**config.mk**
```make
export PLATFORM = ihp-sg13g2
export DESIGN_NAME = shift_seq
export DESIGN_NICKNAME = d
export VERILOG_FILES = /design/src/rtl/shift_pkg.sv /design/src/rtl/shift_seq_chk.sv /design/src/rtl/shift_seq.sv
export SDC_FILE = /design/constraint.sdc
export NUM_CORES = 1
export LEC_CHECK = 0
export BUFFER_PORTS_ARGS = -buffer_cell sg13g2_buf_4
export CAP_MARGIN = 20
export CORE_ASPECT_RATIO = 0.8
export CORE_MARGIN = 18
export CORE_UTILIZATION = 46
export CTS_CLUSTER_SIZE = 8
export DETAILED_ROUTE_END_ITERATION = 12
export HOLD_SLACK_MARGIN = 0.03
export PLACE_DENSITY = 0.77
export SLEW_MARGIN = 20
export SYNTH_ARGS = -nofsm -noshare
export SYNTH_HDL_FRONTEND = slang
export SYNTH_SLANG_ARGS = --single-unit
```
**constraint.sdc**
```tcl
create_clock -name clk -period 0.8 [get_ports clk]
set_input_delay 0.04 -clock clk [delete_from_list [all_inputs] [get_ports clk]]
set_output_delay 0.04 -clock clk [all_outputs]
set_load 0.05 [all_outputs]
```
**src/rtl/shift_pkg.sv**
```systemverilog
// Shared types and constants for the multi-step rotate controller.
package shift_pkg;

    typedef enum logic [1:0] {
        IDLE  = 2'b00,
        SHIFT = 2'b01,
        OUT   = 2'b10
    } state_e;

    localparam logic DIR_LEFT  = 1'b0;
    localparam logic DIR_RIGHT = 1'b1;

    localparam int DEF_WIDTH = 8;
    localparam int DEF_CNT_W = 3;

    // True when no more than one shifter control line is asserted.
    function automatic logic ctrl_onehot0(input logic fb, input logic fl, input logic fr);
        return !((fb & fl) | (fb & fr) | (fl & fr));
    endfunction

endpackage

```
**src/rtl/shift_seq_chk.sv**
```systemverilog
// Invariant checker for the shifter control lines driven by shift_seq.
module shift_seq_chk
    import shift_pkg::*;
(
    input logic clk,
    input logic rst,
    input logic fbus,
    input logic flbus,
    input logic frbus,
    input logic busy,
    input logic done
);

    a_ctrl_onehot0: assert property (@(posedge clk) disable iff (rst)
        ctrl_onehot0(fbus, flbus, frbus))
        else $error("shifter control lines not one-hot-or-zero");

    a_done_in_out: assert property (@(posedge clk) disable iff (rst)
        done |-> (fbus && busy))
        else $error("done asserted outside pass-through cycle");

endmodule

```
**src/rtl/shift_seq.sv**
```systemverilog
// Multi-step rotate controller: sequences the single-bit bus shifter for
// cnt steps, feeding each result back, then passes the final value through.
module shift_seq
    import shift_pkg::*;
#(
    parameter int WIDTH = DEF_WIDTH,
    parameter int CNT_W = DEF_CNT_W
) (
    input  logic             clk,
    input  logic             rst,
    input  logic             start,
    input  logic             dir,
    input  logic [CNT_W-1:0] cnt,
    input  logic [WIDTH-1:0] din,
    input  logic [WIDTH-1:0] sh_w,
    input  logic             sh_cf,
    output logic [WIDTH-1:0] sh_a,
    output logic             fbus,
    output logic             flbus,
    output logic             frbus,
    output logic             busy,
    output logic             done,
    output logic [WIDTH-1:0] dout,
    output logic             cf
);

    localparam logic [CNT_W-1:0] CNT_ZERO = {CNT_W{1'b0}};
    localparam logic [CNT_W-1:0] CNT_ONE  = {{(CNT_W-1){1'b0}}, 1'b1};

    state_e             state_r, state_s;
    logic [WIDTH-1:0]   acc_r, acc_s;
    logic [CNT_W-1:0]   rem_r, rem_s;
    logic               dir_r, dir_s;
    logic               cf_r, cf_s;
    logic [WIDTH-1:0]   dout_r, dout_s;
    logic               fbus_r, flbus_r, frbus_r, busy_r, done_r;
    logic               fbus_s, flbus_s, frbus_s, busy_s, done_s;

    // Next-state and datapath update; the unused state code falls back to IDLE.
    always_comb begin
        state_s = IDLE;
        acc_s   = acc_r;
        rem_s   = rem_r;
        dir_s   = dir_r;
        cf_s    = cf_r;
        dout_s  = dout_r;
        case (state_r)
            IDLE: begin
                if (start) begin
                    acc_s   = din;
                    dir_s   = dir;
                    rem_s   = cnt;
                    cf_s    = 1'b0;
                    state_s = (cnt != CNT_ZERO) ? SHIFT : OUT;
                end else begin
                    state_s = IDLE;
                end
            end
            SHIFT: begin
                acc_s   = sh_w;
                cf_s    = sh_cf;
                rem_s   = rem_r - CNT_ONE;
                state_s = (rem_r == CNT_ONE) ? OUT : SHIFT;
            end
            OUT: begin
                dout_s  = acc_r;
                state_s = IDLE;
            end
            default: begin
                state_s = IDLE;
            end
        endcase
    end

    // Control lines are decoded from the upcoming state so they register as Moore outputs.
    always_comb begin
        fbus_s  = (state_s == OUT);
        flbus_s = (state_s == SHIFT) && (dir_s == DIR_LEFT);
        frbus_s = (state_s == SHIFT) && (dir_s == DIR_RIGHT);
        busy_s  = (state_s != IDLE);
        done_s  = (state_s == OUT);
    end

    // State, datapath and output registers with synchronous reset.
    always_ff @(posedge clk) begin
        if (rst) begin
            state_r <= IDLE;
            acc_r   <= {WIDTH{1'b0}};
            rem_r   <= CNT_ZERO;
            dir_r   <= 1'b0;
            cf_r    <= 1'b0;
            dout_r  <= {WIDTH{1'b0}};
            fbus_r  <= 1'b0;
            flbus_r <= 1'b0;
            frbus_r <= 1'b0;
            busy_r  <= 1'b0;
            done_r  <= 1'b0;
        end else begin
            state_r <= state_s;
            acc_r   <= acc_s;
            rem_r   <= rem_s;
            dir_r   <= dir_s;
            cf_r    <= cf_s;
            dout_r  <= dout_s;
            fbus_r  <= fbus_s;
            flbus_r <= flbus_s;
            frbus_r <= frbus_s;
            busy_r  <= busy_s;
            done_r  <= done_s;
        end
    end

    assign sh_a  = acc_r;
    assign fbus  = fbus_r;
    assign flbus = flbus_r;
    assign frbus = frbus_r;
    assign busy  = busy_r;
    assign done  = done_r;
    assign dout  = dout_r;
    assign cf    = cf_r;

    shift_seq_chk u_chk (
        .clk   (clk),
        .rst   (rst),
        .fbus  (fbus_r),
        .flbus (flbus_r),
        .frbus (frbus_r),
        .busy  (busy_r),
        .done  (done_r)
    );

endmodule

```
==> results of run 1 <==
[per-layer routing]
layer / track usage [%] / wire length [um] / vias up
Metal1: - / - / 657
Metal2: 19.3 / 3060 / 528
Metal3: 8.52 / 1910 / 33
Metal4: 0 / 198 / 0
Metal5: 0 / 0 / -
[worst paths after layout]
kind         endpoint  depth (start not counted)  slack, ns
max reg2reg   sh_a[7]                          6      -0.08
min reg2reg   dout[2]                          2       0.31
min          rem_r[1]                          3       0.07
max           sh_a[7]                          6      -0.08
[cells by family (layout without fill, tap and decap cells)]
logic type / Yosys count / count (layout)
multiplexers: 9 / 9
AO/OA/AOI/OAI: 22 / 22
AND/OR/NAND/NOR: 64 / 64
buffers and inverters: 12 / 91
flip-flops: 26 / 26
other: 1 / 26
[area by class of cell]
type,count,share of cell area [%]
clock buffer,6,2.24
clock inverter,2,0.305
inverter,6,1.02
multi-input combinational,95,27.8
sequential,26,35.8
tie,26,5.29
timing repair buffer,77,27.6
[synthesized netlist by cell type]
cell type  count
inv_2          2
nor3_1         9
nand2b_2       1
nor2_2         8
inv_1          4
a22oi_1        2
nand3b_1       3
nor3_2         2
o21ai_1        3
a21oi_1       17
nor2_1        12
buf_8          1
mux2_1         9
nand2b_1       1
dfrbpq_1      26
or2_1          2
tiehi          1
nand3_1        5
buf_1          5
nand2_1       21
[repair_timing]
| action | CTS | global route |
|---|---|---|
| pin swaps | 20 | 4 |
| resized for setup | 9 | 6 |
| hold buffers | 2 | 0 |
| setup buffers | 8 | 1 |
| setup endpoints to repair | 23 | 26 |
| endpoints found under the hold margin | 3 | 0 |
[per-stage QoR]
step | hold WS [ns] | setup WS, ns
6_report | 0.0676 | -0.0800
5_1_grt | 0.0698 | -0.149
4_1_cts | 0.0653 | -0.0872
3_5_place_dp | 0.238 | -0.0887
3_3_place_gp | 0.234 | -0.0184
2_1_floorplan | 0.160 | -0.118
[tightest hold or removal path, cell delays in order]
cell	delay, ns
buf_4	0.06
a21oi_1	0.06
a21oi_1	0.06
[power groups by stage]
stage          Clock [mW]  Combinational [mW]  Sequential (mW)
2_1_floorplan           0               0.269             2.08
3_3_place_gp            0               0.637             1.96
3_5_place_dp            0               0.655             1.96
4_1_cts             0.553               0.703             1.94
5_1_grt             0.604               0.771             1.95
6_report            0.527               0.720             1.94
[state kept, by name, indices dropped and copies added, names as in the netlist]
| register | cells |
|---|---|
| frbus | 1 |
| dir_r | 1 |
| state_r | 2 |
| sh_a | 8 |
| cf | 1 |
| flbus | 1 |
| rem_r | 3 |
| busy | 1 |
| dout | 8 |
==> impl_results.md, run 1 <==
- Outcome: finished, violations left
- Failing checks: negative setup slack
- Mux share of post-synthesis cell area: 7.07%
- Yosys reg bits: 26
- Top post-synthesis cells by area: dfrbpq_1, mux2_1, a21oi_1
- Mapped Area: between 2000 and 2500 um2
- Final Hold Violating Endpoints: 0
- Final setup vio count: 23
- Proportion of layout cells with a drive suffix above 1: between 30 and 40%
- Synthesis-to-finish area growth: 54.4%
- Design internal power: 2.48 mW
- Worst-path cell chain: buf_1, buf_2, a21oi_1, buf_4, nor2_1, nor3_1
- Delay-heaviest family, CP: buffers and inverters
- Register area share after synthesis: 55.1%
- Hold_sp: cnt[1]
- Post-route design area: approximately 3600 um2
- Drt via density: 5.12
- Final Power: ~3.2 mW
- Initial DRC Count: 94
- DRC viols: 0
- Crit path launch: state_r[1]
- Unique cell type count in the Yosys netlist: 20
- Simple-gate portion of the synthesized area: 24.5%
- Yosys top cell by area: dfrbpq_1
- DP Cell Count: 219
- Nets: around 260
- Num ports: 46
- RSZ-0062 raised after global routing: yes
- Max_cap viols: 0
- Gr ovfl total: 0
- DR pass1 iterations: 4
- Antenna violations before repair: 0
- CTS root buffer: buf_4
- Maximum fanout along the worst path: 8
- Critical Path Slowest Stage Cell: dfrbpq_2
- Setup slack after layout: -0.0800 ns
- Die Height: 99.4 um
- Period utilization: 110%
- CTS buffer count: 5
- WP data required: 0.86 ns
- XOR/XNOR Fraction of Synth Area: 0%
- Sequential cell area: 1280 um2
- Clk pwr share: 16.5%
- CP bufs+invs: 3
- Commonest cells after routing, fill and taps aside: buf_4, tiehi, dfrbpq_1, buf_1, nand2_1
- CTS tree: done
- Area of the multi-input gates: 991 um2
- R2R Path Start: state_r[1]
- Sw Share: 22.2%
- Flop pwr share: roughly three fifths
- Yosys warning total: 1
- Fillers: 209
- Placed instance area: 3270 um2
- Most common cell after layout, fill and taps aside: buf_4
- Die area: around 11000 um2
- Top cell type's share of synthesized area: between 50% and 60%
- WS Path Type: flip-flop to flip-flop
- Die Wd: 115 um
- Well-Tap Cells: 0
- Worst-Margin Slew: 0.200 ns
- Logic gate share of total power: 22.6%
- N_diodes: 0
- Fin. max-slew vios: 0
- Setup TNS: -0.666 ns
- CP startpoint kind: flip-flop
- CTS Buffer Depth: 2
- Final Wtd Congestion: between 0.4 and 0.5
- Worst path max stage delay: ~0.20 ns
- Slew HR: 92.0%
- P_sw: 707 uW
- CTS H-tree depth: 2
- Core utilization of the finished layout: 74.9%
- Starting Density: 48.5%
- Vias in the first global route: 1216
- Final WL: 5160 um
- Post-Synthesis Cells: 134
- PD cells: 894 nW/um2
- Min Tclk post-route: approximately 0.88 ns
- Remaining antenna violation count: 0
- Via count: 1218
- Avg Inst Size Synth: approximately 17 um2
- Post-synthesis compound-gate area fraction: around 8.8%
- Main combinational cell family by area after synthesis: simple AND/OR/NAND/NOR gates
- Worst ir drop on vdd: approximately 0.006 V
- Core area: between 4000 and 5000 um2
- Worst-Skew Late Latency: 0.20 ns
- Clk sinks: 26
- Clk pin slew, worst setup/hold paths: 0.05 ns
- First-pass GRT wire length: 8070 um
- Max-fanout violation count: 0
- GR Util All Layers: under 10%
- Nature of the critical path endpoint: flip-flop
- Largest net degree at the start of global routing: 9
- Num rows: 16
- WL per Instance: 21.7 um
- Clock Skew: 0.00436 ns
- CP arrival: 0.94 ns
- Dpl hpwl: 4210 um
- FMAX: 1140 MHz
- Finished Layout Cells: 238
- Port Buffers: 45
- Worst Hold Class: primary input to flip-flop
- Leak pwr: about 100 nW
(Power assumes the default switching activity.)
==> run 2, diff against run 1 <==
--- a/config.mk
+++ b/config.mk
@@ -9,12 +9,10 @@
 export CAP_MARGIN = 20
 export CORE_ASPECT_RATIO = 0.8
 export CORE_MARGIN = 18
-export CORE_UTILIZATION = 46
+export CORE_UTILIZATION = 35
 export CTS_CLUSTER_SIZE = 8
 export DETAILED_ROUTE_END_ITERATION = 12
 export HOLD_SLACK_MARGIN = 0.03
-export PLACE_DENSITY = 0.77
-export SLEW_MARGIN = 20
 export SYNTH_ARGS = -nofsm -noshare
 export SYNTH_HDL_FRONTEND = slang
 export SYNTH_SLANG_ARGS = --single-unit
==> run 2 against run 1 <==
Effect of this change:
- the flow still finishes with violations (negative setup slack)
- largest power group unchanged
- combinational power down 0.8%
- highest routed layer unchanged
- clock power is essentially flat
- critical path depth down 1
- register-to-register slack better by 0.03 ns
- via count down 5.4%
- worst hold slack got worse by 0.028 ns
- final cell count fell by 1.7%
- final area fell by 0.31%
==> impl_results.md, run 2 (synthesized netlist as in run 1, its figures left out) <==
- Die area: 13800 um2 (+20%)
- Gr ovfl total: 0 (unchanged)
- Logic gate share of total power: 22.4% (-0.2 points)
- Worst path max stage delay: 0.20 ns (about the same)
- Final WL: 5070 um (-1.7%)
- Starting Density: 37.6% (-11 points)
- WL per Instance: 21.7 um (about the same)
- R2R Path Start: state_r[1]
- Most common cell after layout, fill and taps aside: buf_4
- Final Hold Violating Endpoints: 0 (unchanged)
- Clock Skew: 0.00315 ns (-0.00122 ns)
- Final Wtd Congestion: 0.540 (+8.9%)
- Design internal power: 2.49 mW (+0.19%)
- Delay-heaviest family, CP: simple AND/OR/NAND/NOR gates
- Well-Tap Cells: 0 (unchanged)
- Sequential cell area: 1280 um2 (unchanged)
- First-pass GRT wire length: 8160 um (+1.1%)
- WS Path Type: flip-flop to flip-flop
- Period utilization: 107% (-3.1 points)
- Fillers: 349 (+67%)
- Final Power: 3.19 mW (about the same)
- Clk pwr share: 16.6% (about the same)
- Area of the multi-input gates: 998 um2 (+0.73%)
- Setup slack after layout: -0.0549 ns (+0.0251 ns)
- Register-to-register path setup slack: -0.05 ns (+0.03 ns)
- CP arrival: 0.92 ns (-0.02 ns)
- Clk pin slew, worst setup/hold paths: 0.05 ns (about the same)
- R2R cell count: 5 (-1)
- CTS Buffer Depth: 2 (unchanged)
- Maximum fanout along the worst path: 5 (-3)
- Vias in the first global route: 1304 (+7.2%)
- GR Util All Layers: 5.43% (-1.1 points)
- Remaining antenna violation count: 0 (unchanged)
- Dpl hpwl: 4040 um (-4.0%)
- Worst-Skew Late Latency: 0.20 ns (about the same)
- CP bufs+invs: 1 (-2)
- Worst-Margin Slew: 0.199 ns (-0.000990 ns)
- Leak pwr: 184 nW (+80%)
- CTS tree: done
- Final hold slack: 0.0396 ns (-0.0280 ns)
- Worst-path cell chain: nand2b_2, buf_2, mux2_1, nor2_1, nor3_1
- Worst r2r dst: sh_a[6]
- Fin. max-slew vios: 0 (unchanged)
- GRT Metal2 Usage: 13.5% (-5.7 points)
- WP data required: 0.87 ns (about the same)
- Sw Share: 22.0% (-0.11 points)
- Port Buffers: 45 (unchanged)
- N_diodes: 0 (unchanged)
- Outcome: finished, violations left
- CTS root buffer: buf_4
- Hold_sp: sh_cf
- Clk sinks: 26 (unchanged)
- CTS H-tree depth: 2 (unchanged)
- Max_cap viols: 0 (unchanged)
- Metal4 GRT Util: 0% (unchanged)
- Die Height: 109 um (+9.3%)
- Max-fanout violation count: 0 (unchanged)
- PD cells: 897 nW/um2 (+0.35%)
- Failing checks: negative setup slack
- Slew HR: 92.1% (about the same)
- Worst slack, placed: -0.0905 ns (-0.00180 ns)
- DR pass1 iterations: 4 (unchanged)
- Largest net degree at the start of global routing: 9 (unchanged)
- Flop pwr share: 61.1% (+0.2 points)
- Nature of the critical path endpoint: flip-flop
- Cells on Worst Hold Path: 3 (unchanged)
- Min Tclk post-route: 0.855 ns (-0.0251 ns)
- DRC viols: 0 (unchanged)
- Worst ir drop on vdd: 0.00691 V (+16%)
- Metal3 Usage GRT: 8.67% (+0.15 points)
- P_sw: 703 uW (-0.47%)
- GRT Max-Usage Layer: Metal2
- FMAX: 1170 MHz (+2.9%)
- Initial DRC Count: 42 (-55%)
- Via count: 1152 (-5.4%)
- DP Cell Count: 217 (-0.91%)
- CP startpoint kind: flip-flop
- Worst Hold Class: primary input to flip-flop
- Core area: 6140 um2 (+29%)
- Antenna violations before repair: 0 (unchanged)
- Critical Path Slowest Stage Cell: dfrbpq_2
- Drt via density: 4.92 (-3.8%)
- Finished Layout Cells: 234 (-1.7%)
- WHS Endpoint: cf
- Num rows: 18 (+2)
- Commonest cells after routing, fill and taps aside: buf_4, tiehi, dfrbpq_1, nand2_1, buf_1
- Final setup vio count: 11 (-52%)
- CTS buffer count: 5 (unchanged)
- RSZ-0062 raised after global routing: yes
- Proportion of layout cells with a drive suffix above 1: 36.3% (+0.61 points)
- Num ports: 46 (unchanged)
- Core utilization of the finished layout: 57.9% (-17 points)
- Synthesis-to-finish area growth: 54.0%
- Nets: 257 (-1.5%)
- Die Wd: 127 um (+10%)
## run 2: cell types whose count changed in the layout (fill, tap and decap cells not counted), sizes merged
cell and change:
buf -4
## run 2: per-layer routing
layer	part of all wire, %	vias up	routed length (um)
Metal4	0.53	0	27
Metal3	45	8	2260
Metal5	0	-	0
Metal1	-	641	-
Metal2	55	503	2790
## run 2: power by group through the flow
stage               Combinational, mW  Clock [mW]  Sequential [mW]
floorplan                       0.269           0             2.08
global placement                0.635           0             1.96
detailed placement              0.643           0             1.97
CTS                             0.692       0.557             1.95
global route                    0.775       0.599             1.96
finish                          0.714       0.529             1.95
## run 2: stage by stage
step / instance area, um2 / TNS [ns]
floorplan: 2500 / -1.09
global placement: 3250 / -0.398
detailed placement: 3250 / -0.783
CTS: 3470 / -0.440
global route: 3560 / -1.38
finish: 3560 / -0.383
## run 2: worst reg2reg max path, stage by stage, from the launching register on
cell      delay, ns
dfrbpq_2       0.20
nand2b_2       0.15
buf_2          0.12
mux2_1         0.13
nor2_1         0.03
nor3_1         0.09
## run 2: worst max path at each step
stage	from	end	slack, ns	depth (start not counted)
after CTS	state_r[1]	sh_a[6]	-0.06	5
after global routing	state_r[1]	rem_r[2]	-0.14	5
after floorplan	state_r[1]	sh_a[2]	-0.12	5
final	state_r[1]	sh_a[6]	-0.05	5
after global placement	state_r[0]	sh_a[5]	-0.05	5
after detailed placement	state_r[0]	sh_a[2]	-0.09	5
## run 2: area by class of cell
cell class,instances,share of cell area [%]
flip-flops and latches,26,35.9
repair buffers,73,27.1
clock inverters,2,0.306
inverters,6,1.02
multi-input cells,95,28.1
clock buffers,6,2.24
tie cells,26,5.31
## run 2: timing repair
action                                  4_1_cts  5_1_grt
hold buffers                                  2        0
endpoints found under the hold margin         4        0
setup buffers                                 5        2
pin swaps                                     6       11
gates resized for setup                       9        8
endpoints found under the setup margin       14       25
==> run 3, diff against run 2 <==
--- a/config.mk
+++ b/config.mk
@@ -5,14 +5,16 @@
 export SDC_FILE = /design/constraint.sdc
 export NUM_CORES = 1
 export LEC_CHECK = 0
-export BUFFER_PORTS_ARGS = -buffer_cell sg13g2_buf_4
+export BUFFER_PORTS_ARGS = -buffer_cell sg13g2_buf_2
 export CAP_MARGIN = 20
 export CORE_ASPECT_RATIO = 0.8
 export CORE_MARGIN = 18
 export CORE_UTILIZATION = 35
+export CTS_BUF_LIST = sg13g2_buf_16
 export CTS_CLUSTER_SIZE = 8
 export DETAILED_ROUTE_END_ITERATION = 12
 export HOLD_SLACK_MARGIN = 0.03
+export MAX_ROUTING_LAYER = Metal4
 export SYNTH_ARGS = -nofsm -noshare
 export SYNTH_HDL_FRONTEND = slang
 export SYNTH_SLANG_ARGS = --single-unit
==> run 3 against run 2 <==
Effect of this change:
- the run still ends with negative setup slack unresolved
- sequential cell count is the same
- final area shrank 3.7%
- final cell count shrank 1.3%
- critical path depth is the same
- clock power grew 150%
- worst setup slack gained 0.027 ns
- register-to-register slack gained 0.03 ns
- clock skew shrank 0.0011 ns
- maximum frequency grew 3.2%
- first-iteration DRC count shrank 40%
- largest power group unchanged
==> impl_results.md, run 3 (synthesized netlist as in run 1, its figures left out) <==
- DR WL Metal4: 67 um (+150%)
- First-pass GRT wire length: 7240 um (-11%)
- Drt via density: 4.81 (-2.2%)
- Via count: 1112 (-3.5%)
- Fillers: 347 (-0.57%)
- WS Path Type: flip-flop to flip-flop
- Die area: 13800 um2 (unchanged)
- CTS H-tree depth: 2 (unchanged)
- Gr ovfl total: 0 (unchanged)
- Worst ir drop on vdd: 0.0114 V (+65%)
- Final Hold Violating Endpoints: 0 (unchanged)
- Setup slack after layout: -0.0282 ns (+0.0267 ns)
- N_diodes: 0 (unchanged)
- CTS root buffer: buf_16
- Cts hold-fix bufs: 0 (-2)
- Dpl hpwl: 3710 um (-8.2%)
- CTS buffer count: 5 (unchanged)
- Antenna violations before repair: 0 (unchanged)
- Synthesis-to-finish area growth: 48.2%
- DR pass1 iterations: 4 (unchanged)
- Num ports: 46 (unchanged)
- Slew HR: 91.4% (-0.71 points)
- Leak pwr: 190 nW (+3.7%)
- WL Metal2: 2390 um (-14%)
- Max-fanout violation count: 0 (unchanged)
- Most common cell after layout, fill and taps aside: buf_2
- Clock Skew: 0.00202 ns (-0.00112 ns)
- DRC viols: 0 (unchanged)
- Worst-Skew Late Latency: 0.14 ns (-0.06 ns)
- Proportion of layout cells with a drive suffix above 1: 37.2% (+0.90 points)
- Post-route design area: 3420 um2 (-3.7%)
- Final Power: 3.90 mW (+22%)
- CP arrival: 0.83 ns (-0.09 ns)
- Maximum fanout along the worst path: 5 (unchanged)
- Nature of the critical path endpoint: flip-flop
- Min Tclk post-route: 0.828 ns (-0.0267 ns)
- WL per Instance: 20.5 um (-5.3%)
- RSZ-0062 raised after global routing: yes
- Port Buffers: 45 (unchanged)
- Vias in the first global route: 1203 (-7.7%)
- Final WL: 4740 um (-6.5%)
- FMAX: 1210 MHz (+3.2%)
- Clk pin slew, worst setup/hold paths: 0.02 ns (-0.03 ns)
- Max_cap viols: 0 (unchanged)
- Worst-Margin Slew: 0.216 ns (+0.0179 ns)
- Failing checks: negative setup slack
- Final setup vio count: 7 (-4)
- Well-Tap Cells: 0 (unchanged)
- CP startpoint kind: flip-flop
- Final Wtd Congestion: 0.675 (+25%)
- Clk sinks: 26 (unchanged)
- Worst Hold Class: primary input to flip-flop
- Initial DRC Count: 25 (-40%)
- Starting Density: 37.6% (unchanged)
- Fin. max-slew vios: 0 (unchanged)
- Period utilization: 104% (-3.3 points)
- Die Height: 109 um (unchanged)
- PD cells: 1140 nW/um2 (+27%)
- Nets: 254 (-1.2%)
- Commonest cells after routing, fill and taps aside: buf_2, tiehi, dfrbpq_1, nand2_1, buf_1
- CTS tree: done
- Largest net degree at the start of global routing: 9 (unchanged)
- Worst slack, placed: -0.0515 ns (+0.0390 ns)
- Core area: 6140 um2 (unchanged)
- Remaining antenna violation count: 0 (unchanged)
- Routed Metal3 length: 2280 um (+0.89%)
- Die Wd: 127 um (unchanged)
- Outcome: finished, violations left
- CTS Buffer Depth: 2 (unchanged)
- Num rows: 18 (unchanged)
- WP data required: 0.80 ns (-0.07 ns)
- Final hold slack: 0.0954 ns (+0.0559 ns)
- Placed instance area: 3040 um2 (-6.5%)
- GR Util All Layers: 6.64% (+1.2 points)
## run 3: changes by cell type in the layout (fill, tap and decap cells not counted), moves of 2 or more
cell,before,now
dlygate4sd3_1,2,0
buf_2,2,48
buf_16,0,5
buf_1,18,16
buf_4,53,2
## run 3: cell type report
cell class / instances / area [um2] / area share [%]
Inverter: 6 / 36.3 / 1.06
Clock buffer: 5 / 227 / 6.62
Multi-Input combinational cell: 95 / 1000 / 29.3
Sequential cell: 26 / 1280 / 37.3
Clock inverter: 3 / 16.3 / 0.477
Timing Repair Buffer: 70 / 675 / 19.7
Tie cell: 26 / 189 / 5.51
## run 3: worst paths after layout
path	startpoint	endpoint	slack [ns]	cells after the start
worst min register to register	dout[3]	dout[3]	0.30	2
worst max-delay path	state_r[1]	flbus	-0.03	5
worst max register to register	state_r[1]	flbus	-0.03	5
worst min-delay path	rst	busy	0.1	2
## run 3: power breakdown
| part | internal (mW) | switching [mW] |
|---|---|---|
| clock | 0.921 | 0.374 |
| sequential | 1.90 | 0.0517 |
| combinational | 0.274 | 0.371 |
| total | 3.10 | 0.797 |
## run 3: critical path, stage by stage, from the launching register on
cell	delay [ns]
dfrbpq_2	0.19
nand2b_2	0.13
buf_4	0.10
nor2_2	0.09
a21oi_2	0.08
o21ai_1	0.10
## run 3: routing by layer
metal   share of wire (%)  GRT usage (%)  vias up
Metal5                  0              -        -
Metal1                  -              -      636
Metal3                 48           8.54        9
Metal2                 51           10.9      467
Metal4                1.4              0        0
## run 3: per-stage QoR
stage | std cells | util [%] | TNS (ns)
6_report | 231 | 55.8 | -0.0984
5_1_grt | 231 | 55.8 | -0.792
4_1_cts | 227 | 54.3 | -0.220
3_5_place_dp | 218 | 49.6 | -0.304
3_3_place_gp | 218 | 49.6 | -0.181
2_1_floorplan | 159 | - | -1.09
## run 3: what timing repair did
action | 4_1_cts | 5_1_grt
endpoints found under the setup margin | 13 | 24
pin swaps | 2 | 6
hold endpoints to repair | 0 | 0
setup buffers | 1 | 4
gates resized for setup | 6 | 9
